<file path="config.mk">
export PLATFORM = ihp-sg13g2
export DESIGN_NAME = apb_mem_slave_flat
export DESIGN_NICKNAME = d
export VERILOG_FILES = /design/src/rtl/apb_mem_slave_if.sv /design/src/rtl/apb_mem_slave.sv /design/src/flat_wrapper.sv
export SDC_FILE = /design/constraint.sdc
export NUM_CORES = 1
export LEC_CHECK = 0
export ABC_AREA = 1
export BUFFER_PORTS_ARGS = -buffer_cell sg13g2_buf_2
export CORE_UTILIZATION = 48
export CTS_BUF_LIST = sg13g2_buf_4
export DETAILED_ROUTE_END_ITERATION = 16
export PLACE_DENSITY = 0.84
export SETUP_SLACK_MARGIN = 0.4
export SLEW_MARGIN = 0
export SYNTH_ARGS = -nofsm -noshare
export SYNTH_HDL_FRONTEND = slang
export SYNTH_SLANG_ARGS = --single-unit
</file>
<file path="constraint.sdc">
create_clock -name clk -period 1 [get_ports clk]
set_clock_uncertainty 0.2 [all_clocks]
set_input_delay 0 -clock clk [delete_from_list [all_inputs] [get_ports clk]]
set_output_delay 0 -clock clk [all_outputs]
set_load 0.05 [all_outputs]
</file>
<file path="src/rtl/apb_mem_slave_if.sv">
// APB-facing bus plus the strobe-less memory port of apb_mem_slave.
// The slave modport is the bridge side; master drives APB and models the memory.
interface apb_mem_slave_if #(
    parameter int unsigned ADDR_WIDTH = 32,
    parameter int unsigned DATA_WIDTH = 32,
    parameter int unsigned MEM_DEPTH  = 256
) ();
    localparam int unsigned STRB_SIZE = DATA_WIDTH / 8;
    localparam int unsigned IDX_W     = (MEM_DEPTH > 1) ? $clog2(MEM_DEPTH) : 1;

    logic                  sel;
    logic                  enable;
    logic                  write;
    logic [STRB_SIZE-1:0]  strobe;
    logic [ADDR_WIDTH-1:0] addr;
    logic [DATA_WIDTH-1:0] wdata;
    logic                  ready;
    logic                  slverr;
    logic [DATA_WIDTH-1:0] rdata;
    logic                  wr;
    logic [IDX_W-1:0]      address;
    logic [DATA_WIDTH-1:0] data_in;
    logic [DATA_WIDTH-1:0] data_out;

    modport slave (
        input  sel, enable, write, strobe, addr, wdata, data_out,
        output ready, slverr, rdata, wr, address, data_in
    );

    modport master (
        output sel, enable, write, strobe, addr, wdata, data_out,
        input  ready, slverr, rdata, wr, address, data_in
    );
endinterface

</file>
<file path="src/rtl/apb_mem_slave.sv">
// APB slave for a strobe-less word memory: programmable wait states,
// read-modify-write for partial-strobe writes, PSLVERR on bad addresses.
module apb_mem_slave #(
    parameter int unsigned ADDR_WIDTH  = 32,
    parameter int unsigned DATA_WIDTH  = 32,
    parameter int unsigned STRB_SIZE   = DATA_WIDTH / 8,
    parameter int unsigned MEM_DEPTH   = 256,
    parameter int unsigned WAIT_STATES = 1
) (
    input  logic           clk,
    input  logic           rst_n,
    apb_mem_slave_if.slave io_apb
);
    localparam int unsigned IDX_W  = (MEM_DEPTH > 1) ? $clog2(MEM_DEPTH) : 1;
    localparam int unsigned WIDX_W = ADDR_WIDTH - 2;
    localparam int unsigned CNT_W  = 4;

    typedef enum logic [1:0] {
        S_IDLE,
        S_ACCESS,
        S_FETCH,
        S_RESP
    } state_t;

    state_t                r_state;
    state_t                w_state_nxt;
    logic [CNT_W-1:0]      r_cnt;
    logic [CNT_W-1:0]      w_cnt_nxt;
    logic                  r_write;
    logic                  r_err;
    logic [STRB_SIZE-1:0]  r_strb;
    logic [WIDX_W-1:0]     r_widx;
    logic [DATA_WIDTH-1:0] r_wdata;
    logic [DATA_WIDTH-1:0] r_rdata;

    logic                  w_setup;
    logic                  w_capture;
    logic                  w_err;
    logic                  w_wr;
    logic                  w_addr_vld;
    logic                  w_rdata_ld;
    logic [DATA_WIDTH-1:0] w_data_in;
    logic [DATA_WIDTH-1:0] w_merged;

    assign w_setup   = io_apb.sel && !io_apb.enable;
    assign w_capture = (r_state == S_IDLE) && w_setup;
    assign w_err     = (io_apb.addr[1:0] != 2'b00) ||
                       (io_apb.addr[ADDR_WIDTH-1:2] >= WIDX_W'(MEM_DEPTH));

    // Byte merge of captured write data over the word fetched from memory.
    always_comb begin
        w_merged = io_apb.data_out;
        for (int b = 0; b < int'(STRB_SIZE); b++) begin
            if (r_strb[b]) begin
                w_merged[b*8 +: 8] = r_wdata[b*8 +: 8];
            end
        end
    end

    always_ff @(posedge clk or negedge rst_n) begin
        if (!rst_n) begin
            r_state <= S_IDLE;
            r_cnt   <= '0;
        end else begin
            r_state <= w_state_nxt;
            r_cnt   <= w_cnt_nxt;
        end
    end

    // Next state plus the combinational memory-port strobes.
    always_comb begin
        w_state_nxt = r_state;
        w_cnt_nxt   = r_cnt;
        w_wr        = 1'b0;
        w_data_in   = '0;
        w_addr_vld  = 1'b0;
        w_rdata_ld  = 1'b0;
        case (r_state)
            S_IDLE: begin
                if (w_setup) begin
                    w_state_nxt = S_ACCESS;
                    w_cnt_nxt   = CNT_W'(WAIT_STATES);
                end
            end
            S_ACCESS: begin
                w_addr_vld = 1'b1;
                if (!io_apb.sel) begin
                    w_state_nxt = S_IDLE;
                end else if (r_cnt != '0) begin
                    w_cnt_nxt = r_cnt - CNT_W'(1);
                end else if (r_err) begin
                    w_state_nxt = S_RESP;
                end else if (r_write && (&r_strb)) begin
                    w_wr        = 1'b1;
                    w_data_in   = r_wdata;
                    w_state_nxt = S_RESP;
                end else if (r_write && (r_strb == '0)) begin
                    w_state_nxt = S_RESP;
                end else begin
                    w_state_nxt = S_FETCH;
                end
            end
            S_FETCH: begin
                w_addr_vld = 1'b1;
                if (!io_apb.sel) begin
                    w_state_nxt = S_IDLE;
                end else begin
                    if (r_write) begin
                        w_wr      = 1'b1;
                        w_data_in = w_merged;
                    end else begin
                        w_rdata_ld = 1'b1;
                    end
                    w_state_nxt = S_RESP;
                end
            end
            S_RESP: begin
                w_state_nxt = S_IDLE;
            end
            default: begin
                w_state_nxt = S_IDLE;
            end
        endcase
    end

    // Transfer attributes are sampled only when a setup phase is seen in IDLE.
    always_ff @(posedge clk or negedge rst_n) begin
        if (!rst_n) begin
            r_write <= 1'b0;
            r_err   <= 1'b0;
            r_strb  <= '0;
            r_widx  <= '0;
            r_wdata <= '0;
        end else if (w_capture) begin
            r_write <= io_apb.write;
            r_err   <= w_err;
            r_strb  <= io_apb.strobe;
            r_widx  <= io_apb.addr[ADDR_WIDTH-1:2];
            r_wdata <= io_apb.wdata;
        end
    end

    always_ff @(posedge clk or negedge rst_n) begin
        if (!rst_n) begin
            r_rdata <= '0;
        end else if (w_rdata_ld) begin
            r_rdata <= io_apb.data_out;
        end
    end

    assign io_apb.ready   = (r_state == S_RESP);
    assign io_apb.slverr  = (r_state == S_RESP) && r_err;
    // An errored read shows zero for its response only; the last good read is kept.
    assign io_apb.rdata   = ((r_state == S_RESP) && r_err && !r_write) ? '0 : r_rdata;
    assign io_apb.wr      = w_wr;
    assign io_apb.address = w_addr_vld ? r_widx[IDX_W-1:0] : '0;
    assign io_apb.data_in = w_data_in;

endmodule

</file>
<file path="src/flat_wrapper.sv">
// flat-port wrapper written by rule: the top's interface ports become plain ports
module apb_mem_slave_flat 
#(
    parameter int unsigned ADDR_WIDTH  = 32,
    parameter int unsigned DATA_WIDTH  = 32,
    parameter int unsigned STRB_SIZE   = DATA_WIDTH / 8,
    parameter int unsigned MEM_DEPTH   = 256,
    parameter int unsigned WAIT_STATES = 1
)
  (clk, rst_n, io_apb_sel, io_apb_enable, io_apb_write, io_apb_strobe, io_apb_addr, io_apb_wdata, io_apb_data_out, io_apb_ready, io_apb_slverr, io_apb_rdata, io_apb_wr, io_apb_address, io_apb_data_in);
  apb_mem_slave_if #(.ADDR_WIDTH(ADDR_WIDTH), .DATA_WIDTH(DATA_WIDTH), .MEM_DEPTH(MEM_DEPTH)) io_apb_i ();
  input  logic clk;
  input  logic rst_n;
  input wire logic [$bits(io_apb_i.sel)-1:0] io_apb_sel;
  input wire logic [$bits(io_apb_i.enable)-1:0] io_apb_enable;
  input wire logic [$bits(io_apb_i.write)-1:0] io_apb_write;
  input wire logic [$bits(io_apb_i.strobe)-1:0] io_apb_strobe;
  input wire logic [$bits(io_apb_i.addr)-1:0] io_apb_addr;
  input wire logic [$bits(io_apb_i.wdata)-1:0] io_apb_wdata;
  input wire logic [$bits(io_apb_i.data_out)-1:0] io_apb_data_out;
  output wire logic [$bits(io_apb_i.ready)-1:0] io_apb_ready;
  output wire logic [$bits(io_apb_i.slverr)-1:0] io_apb_slverr;
  output wire logic [$bits(io_apb_i.rdata)-1:0] io_apb_rdata;
  output wire logic [$bits(io_apb_i.wr)-1:0] io_apb_wr;
  output wire logic [$bits(io_apb_i.address)-1:0] io_apb_address;
  output wire logic [$bits(io_apb_i.data_in)-1:0] io_apb_data_in;
  assign io_apb_i.sel = io_apb_sel;
  assign io_apb_i.enable = io_apb_enable;
  assign io_apb_i.write = io_apb_write;
  assign io_apb_i.strobe = io_apb_strobe;
  assign io_apb_i.addr = io_apb_addr;
  assign io_apb_i.wdata = io_apb_wdata;
  assign io_apb_i.data_out = io_apb_data_out;
  assign io_apb_ready = io_apb_i.ready;
  assign io_apb_slverr = io_apb_i.slverr;
  assign io_apb_rdata = io_apb_i.rdata;
  assign io_apb_wr = io_apb_i.wr;
  assign io_apb_address = io_apb_i.address;
  assign io_apb_data_in = io_apb_i.data_in;
  apb_mem_slave #(.ADDR_WIDTH(ADDR_WIDTH), .DATA_WIDTH(DATA_WIDTH), .STRB_SIZE(STRB_SIZE), .MEM_DEPTH(MEM_DEPTH), .WAIT_STATES(WAIT_STATES)) u_core (.clk(clk), .rst_n(rst_n), .io_apb(io_apb_i));
endmodule
</file>
==> results.md, run 1 <==
• clock latency at the later pin of the worst-skew pair: 0.30 ns
• min-delay worst type: in2reg
• Reg clk slew, reported paths: 0.06 ns
• sum of routed wire length over all layers: 30,600 um
• Final setup viols: 159
• internal reg-to-reg setup slack: -0.38 ns
• Static Leak: 358 nW
• destination of the worst register-to-register timing path: u_core.r_rdata[25]$_DFFE_PN0P_
• cells along the critical path: nand2_2, nor2_2, nand2_2, nor2_2, nand2_2, nor2b_2, buf_8, buf_1, nand2_2, nand2_2, buf_8
• Antenna Violating Nets Remaining: 0
• via count: 5,658
• clock tree from TritonCTS: built
• gate count of the mapped netlist: 541
• initial DRC count: 546
• number of warnings reported in the yosys synthesis log: 1
• maximum frequency from static timing analysis: 0.608 GHz
• CP max-delay cell: sg13g2_dfrbpq_2
• number of I/O pins: 180
• result of the run: complete, but fails checks
• slowest stage delay, CP: 0.22 ns
• Worst-Margin Slew: 0.188 ns
• Total Power: 17.5 mW
• Sinks on Clock Net: 84
• fin crit period: 1.64 ns
• post-synth net total: 646
• global route total overflow: 0
• area enclosed by the die boundary: 0.0282 mm^2
• Detailed Place HPWL: 16,900 um
• hold wc startpoint: io_apb_data_out[26]
• worst reg-to-reg path cell count: 10
• failing checks: hold timing, fanout limit, setup timing
• total Metal3 wirelength after detailed routing: 10,300 um
• placer's final routability congestion estimate: 0.614
• core footprint: 0.0170 mm^2
• end point of the critical path: io_apb_data_in[0]
• WL Metal4: 3720 um
• worst reg2reg startpoint: u_core.r_write$_DFFE_PN0P_
• area share of the largest cell type after synthesis: 48.4%
• number of iterations in the first detailed-routing pass: 5
• H-tree depth: 4
• fraction of final layout cells with drive strength greater than 1: 49.3%
• effective utilization at floorplan: 49.9%
• maximum fanout along the worst path: 7
• launch point of the worst path: u_core.r_strb[0]$_DFFE_PN0P_
• final layout net count: 1,008
• cell type contributing the most total cell area after synthesis: sg13g2_dfrbpq_1
• required time reported for the critical path endpoint: 0.80 ns
• number of antenna violations at the first check in global routing: 0
• Cell Rows: 34
• antenna cells: 0
• number of buffers between clock root and the deepest sink: 2
• tap cells: 0
• Rel. slew slack: 92.5%
• cells taking the most area after synthesis: sg13g2_dfrbpq_1, sg13g2_nand2_1, sg13g2_mux2_1
• Power Dens Cells: 1190 mW/mm^2
• number of global-route vias before repair: 5,172
• sequential-to-total area share from yosys stat: 48.4%
• type of destination of the critical path: primary output
• worst supply voltage drop on vdd: 24.8 mV
• Unique masters post-synth: 25
• area used by multi-input combinational logic: 0.00411 mm^2
• arrival time reported for the critical path endpoint: 1.44 ns
• Post-route DRC: 0
• Layout area overhead: 73.4%
• pins over their fanout limit: 1
• Fin. Hold Viols: 49
• DIE HEIGHT: 168 um
• PnR worst setup slack: -0.645 ns
• sequential standard cell area: 0.00413 mm^2
• cell repeated most along the worst path: sg13g2_nand2_2
• highest routed metal layer: Metal4
• post-detailed-route via-to-cell ratio: 6.18
• first-pass GRT wire length: 39,200 um
• number of inserted filler cells in the final layout: 460
• horizontal die dimension: 168 um
• Metal2 wire length: 16,600 um
• total of flip-flops plus latches after synthesis: 84
• setup repair after global routing missed its margin: true
• critical setup path kind: reg2out
• count of pins over their slew limit: 0
• pin count of the biggest net entering global routing: 17
• final hold slack: -0.271 ns
• portion of the clock cycle consumed by the worst path in the final layout: 164%
• root buffer selected by CTS: sg13g2_buf_4
• Max-Cap Viols: 0
• post-synthesis instance area: 0.00850 mm^2
• total track usage: 12.5%
• Avg Inst Size Synth: 15.7 um^2
• quantity of I/O buffers inserted on ports: 179
• Inserted Clock Buffers: 17
• startpoint type of the worst setup path: flip-flop
• post-DR wirelength/cell: 33.4 um
## report_power, final
group          internal [mW]  switching [mW]  total [mW]
Clock                  0.668           0.892        1.56
Sequential              6.64           0.850        7.49
Combinational           4.21            4.26        8.47
## synth_stat cells, drive strengths merged
library cell,count
xnor2,1
dfrbpq,84
mux2,43
a21o,1
nor4,2
nor2,27
nor3,3
and2,1
buf,30
o21ai,69
nand4,1
a21oi,7
nor2b,42
inv,47
nand3,6
nand2,177
## critical path: cells and delay by family (launching register included)
family | cells | cell delay [ns]
AND/OR/NAND/NOR | 8 | 0.62
buffers and inverters | 3 | 0.31
flip-flops | 1 | 0.22
## per-layer routing
layer   vias to the layer above  global-route usage, %
Metal5                        -                      0
Metal4                        0                   1.74
Metal3                      421                   14.9
Metal2                     2713                   36.2
Metal1                     2524                      -
## final cells by class
| class | instances | area share, % |
|---|---|---|
| Clock buffer | 17 | 1.67 |
| Clock inverter | 15 | 0.554 |
| Inverter | 47 | 1.93 |
| Multi-Input combinational cell | 380 | 27.9 |
| Sequential cell | 84 | 28.0 |
| Timing Repair Buffer | 373 | 39.9 |
## layout by cell type, fill, tap and decap left out, types with 41 or more instances in the layout
| cell | count |
|---|---|
| sg13g2_dfrbpq_1 | 75 |
| sg13g2_buf_2 | 121 |
| sg13g2_nor2b_2 | 41 |
| sg13g2_nand2_2 | 107 |
| sg13g2_o21ai_1 | 69 |
| sg13g2_dlygate4sd3_1 | 67 |
| sg13g2_nand2_1 | 70 |
| sg13g2_buf_8 | 111 |
| sg13g2_mux2_1 | 43 |
| sg13g2_buf_1 | 55 |
| sg13g2_inv_1 | 54 |
## cell families (layout without fill, tap and decap cells)
family / count (synthesis) / after routing / synth area share [%]
AOI/OAI and AO/OA: 77 / 77 / 8.26
xor gates and xnor gates: 1 / 1 / 0.171
buffers and inverters: 77 / 452 / 8.65
DFF: 84 / 84 / 48.4
muxes: 43 / 43 / 9.18
and+or+nand+nor: 259 / 259 / 25.3
## registers in the layout (all words and copies together), names as in the netlist
name	count
u_core.r_err	1
u_core.r_rdata	32
u_core.r_widx	8
u_core.r_write	1
u_core.r_cnt	4
u_core.r_strb	4
u_core.r_state	2
u_core.r_wdata	32
## per-stage QoR
stage / setup TNS, ns / setup slack (ns) / std cells / utilization (%) / instance area, um^2
6_report: -61.13 / -0.645 / 916 / 86.6 / 14700
5_1_grt: -71.05 / -0.710 / 916 / 86.6 / 14700
4_1_cts: -40.04 / -0.483 / 898 / 83.4 / 14200
3_5_place_dp: -15.04 / -0.244 / 786 / 65.9 / 11200
3_3_place_gp: -12.53 / -0.198 / 786 / 65.9 / 11200
2_1_floorplan: -5.54 / -0.0869 / 541 / - / 9050
## worst min-delay path by stage
stage / endpoint / slack, ns / cells past startpoint
2_1_floorplan: u_core.r_cnt[1]$_DFFE_PN0P_ / -0.10 / 0
3_3_place_gp: u_core.r_strb[1]$_DFFE_PN0P_ / -0.02 / 3
3_5_place_dp: u_core.r_write$_DFFE_PN0P_ / -0.02 / 3
4_1_cts: u_core.r_rdata[15]$_DFFE_PN0P_ / -0.30 / 3
5_1_grt: u_core.r_rdata[26]$_DFFE_PN0P_ / -0.30 / 3
6_report: u_core.r_rdata[26]$_DFFE_PN0P_ / -0.27 / 3
## what timing repair did
item / 4_1_cts / 5_1_grt
pin swaps: 12 / 14
resized for setup: 211 / 50
setup endpoints to repair: 159 / 159
gates cloned: 0 / 0
endpoints found under the hold margin: 128 / 89
hold buffers: 61 / 6
setup buffers: 19 / 12
Power figures use the tool's default switching activity.
==> run 2, diff against run 1 <==
- ABC_AREA: 1 -> unset
- CORE_UTILIZATION: 48 -> 46
==> run 2 against run 1 <==
Net effect: the run still ends with hold timing, fanout limit, setup timing unresolved; non-clock buffer count fell by 15; power down 22%; design area decreased by 7.9%; clock power shrank 5%; critical path depth decreased by 4; synthesized area down 14%; synthesized cell count decreased by 36%; global-route usage rose by 0.43 points; cell count fell by 22%; critical path type unchanged; critical endpoint unchanged; largest power group is now sequential cells; highest routed layer is now Metal5.
==> results.md, run 2 <==
• number of iterations in the first detailed-routing pass: 4
• Avg Inst Size Synth: 21.3 um^2
• sum of routed wire length over all layers: 25,600 um
• Reg clk slew, reported paths: 0.05 ns
• Fin. Hold Viols: 30
• number of warnings reported in the yosys synthesis log: 1
• pins over their fanout limit: 1
• clock tree from TritonCTS: built
• number of buffers inserted by hold repair at cts: 77
• ys flop type: sg13g2_dfrbpq_1
• failing checks: hold timing, fanout limit, setup timing
• total cell area at the placement stage: 0.0101 mm^2
• Metal2 usage: 37.0%
• setup repair after global routing missed its margin: true
• total track usage: 12.9%
• worst reg2reg startpoint: u_core.r_state[1]$_DFFE_PN0P_
• most used cells in the layout excluding fill and tap cells: sg13g2_buf_2, sg13g2_buf_8, sg13g2_mux2_1, sg13g2_dlygate4sd3_1, sg13g2_dfrbpq_1
• Final setup viols: 158
• cell type contributing the most total cell area after synthesis: sg13g2_dfrbpq_1
• Total Power: 13.7 mW
• antenna cells: 0
• via count: 4,357
• biggest registers after layout: u_core.r_rdata (32), u_core.r_wdata (32), u_core.r_widx (8)
• clock latency at the later pin of the worst-skew pair: 0.29 ns
• maximum fanout along the worst path: 8
• total of flip-flops plus latches after synthesis: 84
• worst supply voltage drop on vdd: 23.0 mV
• busiest grt layer: Metal2
• number of buffers between clock root and the deepest sink: 2
• PnR worst setup slack: -0.597 ns
• fin crit period: 1.60 ns
• first-pass GRT wire length: 36,700 um
• number of antenna violations at the first check in global routing: 0
• commonest non-fill, non-tap cell in the layout: sg13g2_buf_2
• gate count of the mapped netlist: 344
• initial DRC count: 312
• global route total overflow: 0
• post-synth net total: 449
• core footprint: 0.0152 mm^2
• Worst-Margin Slew: 0.234 ns
• final hold slack: -0.270 ns
• fraction of final layout cells with drive strength greater than 1: 49.8%
• Rel. slew slack: 90.7%
• H-tree depth: 4
• Detailed Place HPWL: 15,100 um
• post-synthesis instance area: 0.00731 mm^2
• final std cell area, no fill: 0.0136 mm^2
• Unique masters post-synth: 19
• Layout area overhead: 85.6%
• Antenna Violating Nets Remaining: 0
• Sinks on Clock Net: 84
• post-DR wirelength/cell: 35.8 um
• pin count of the biggest net entering global routing: 17
• area share of the largest cell type after synthesis: 56.3%
• Post-route DRC: 0
• Inserted Clock Buffers: 17
• Max-Cap Viols: 0
• horizontal die dimension: 161 um
• Metal3 usage: 15.7%
• post-detailed-route via-to-cell ratio: 6.09
• final layout net count: 810
• min-delay worst type: in2reg
• arrival time reported for the critical path endpoint: 1.40 ns
• sequential-to-total area share from yosys stat: 56.3%
• type of destination of the critical path: primary output
• DIE HEIGHT: 161 um
• hold wc startpoint: io_apb_enable
• tap cells: 0
• area enclosed by the die boundary: 0.0259 mm^2
• number of global-route vias before repair: 4,406
• leading cell types by count after synthesis: sg13g2_dfrbpq_1, sg13g2_mux2_1, sg13g2_and2_1
• root buffer selected by CTS: sg13g2_buf_4
• portion of the clock cycle consumed by the worst path in the final layout: 160%
• critical setup path kind: reg2out
• launch point of the worst path: u_core.r_cnt[0]$_DFFE_PN0P_
• Static Leak: 306 nW
• placer's final routability congestion estimate: 0.598
• Metal4 Usage GRT: 1.85%
• maximum frequency from static timing analysis: 0.626 GHz
• result of the run: complete, but fails checks
• required time reported for the critical path endpoint: 0.80 ns
• Power Dens Cells: 1010 mW/mm^2
• number of I/O pins: 180
• most common cell in the netlist: sg13g2_dfrbpq_1
• Cell Rows: 32
• count of pins over their slew limit: 0
• cells taking the most area after synthesis: sg13g2_dfrbpq_1, sg13g2_mux2_1, sg13g2_a21o_1
• effective utilization at floorplan: 48.1%
• quantity of I/O buffers inserted on ports: 179
• startpoint type of the worst setup path: flip-flop
==> run 2: cell types whose count changed in the layout (fill, tap and decap cells not counted), sizes merged, moves of 5 or more <==
cell / delta
nor4: +8
a21o: +31
dlygate4sd3: +10
inv: -47
o21ai: -61
buf: -25
nor2b: -5
and2: +43
nor2: -25
mux2: +36
nand2: -172
==> run 2: worst max-delay path: stages (launching register included) <==
cell	delay, ns
sg13g2_dfrbpq_2	0.20
sg13g2_nor4_2	0.17
sg13g2_nand3_1	0.12
sg13g2_buf_4	0.11
sg13g2_o21ai_1	0.14
sg13g2_buf_8	0.13
sg13g2_a21o_2	0.13
sg13g2_buf_8	0.09
==> run 2: path summary, 6_finish.rpt <==
path | to | slack [ns] | depth (start not counted)
min in group asynchronous | u_core.r_wdata[5]$_DFFE_PN0P_ | -0.24 | 1
max in group asynchronous | u_core.r_rdata[29]$_DFFE_PN0P_ | 0.53 | 3
hold / removal | u_core.r_state[0]$_DFFE_PN0P_ | -0.27 | 3
setup / recovery | io_apb_data_in[0] | -0.60 | 7
setup reg to reg | u_core.r_rdata[20]$_DFFE_PN0P_ | -0.31 | 5
hold reg to reg | u_core.r_rdata[30]$_DFFE_PN0P_ | 0.12 | 1
==> run 2: timing repair <==
action,CTS,global route
setup buffers,19,7
pin swaps,38,14
resized for setup,180,31
endpoints found under the hold margin,127,37
endpoints found under the setup margin,159,159
==> run 2: kinds of logic after synthesis <==
group / count (synthesis) / share of synthesized area [%]
buffers and inverters: 19 / 1.81
and+or+nand+nor: 118 / 15.2
AOI/OAI and AO/OA: 44 / 7.05
DFF: 84 / 56.3
muxes: 79 / 19.6
==> run 2: layout make-up <==
type	count	area, um^2
multi-input cells	241	3340
fillers	371	1640
flip-flops and latches	84	4130
clock inverters	12	65.3
inverters	3	16.3
clock buffers	17	247
repair buffers	358	5770
==> run 2: routing by layer <==
layer	wire length [um]	vias up
Metal1	-	2008
Metal4	2160	2
Metal2	14800	2111
Metal3	8680	236
Metal5	2	-
==> run 2: through the flow <==
stage,cells,setup slack (ns),utilization (%),hold slack [ns],setup TNS (ns)
floorplan,344,-0.323,-,-0.103,-22.47
global placement,583,-0.273,66.3,-0.00864,-24.45
detailed placement,583,-0.283,66.3,-0.00743,-26.90
CTS,708,-0.534,87.1,-0.278,-50.69
global route,715,-0.700,89.2,-0.311,-68.62
finish,715,-0.597,89.2,-0.270,-56.67
==> run 2: report_power, final <==
group / switching (mW) / internal, mW / total [mW]
registers: 0.521 / 6.16 / 6.68
logic: 2.47 / 3.04 / 5.52
clock network: 0.827 / 0.657 / 1.48
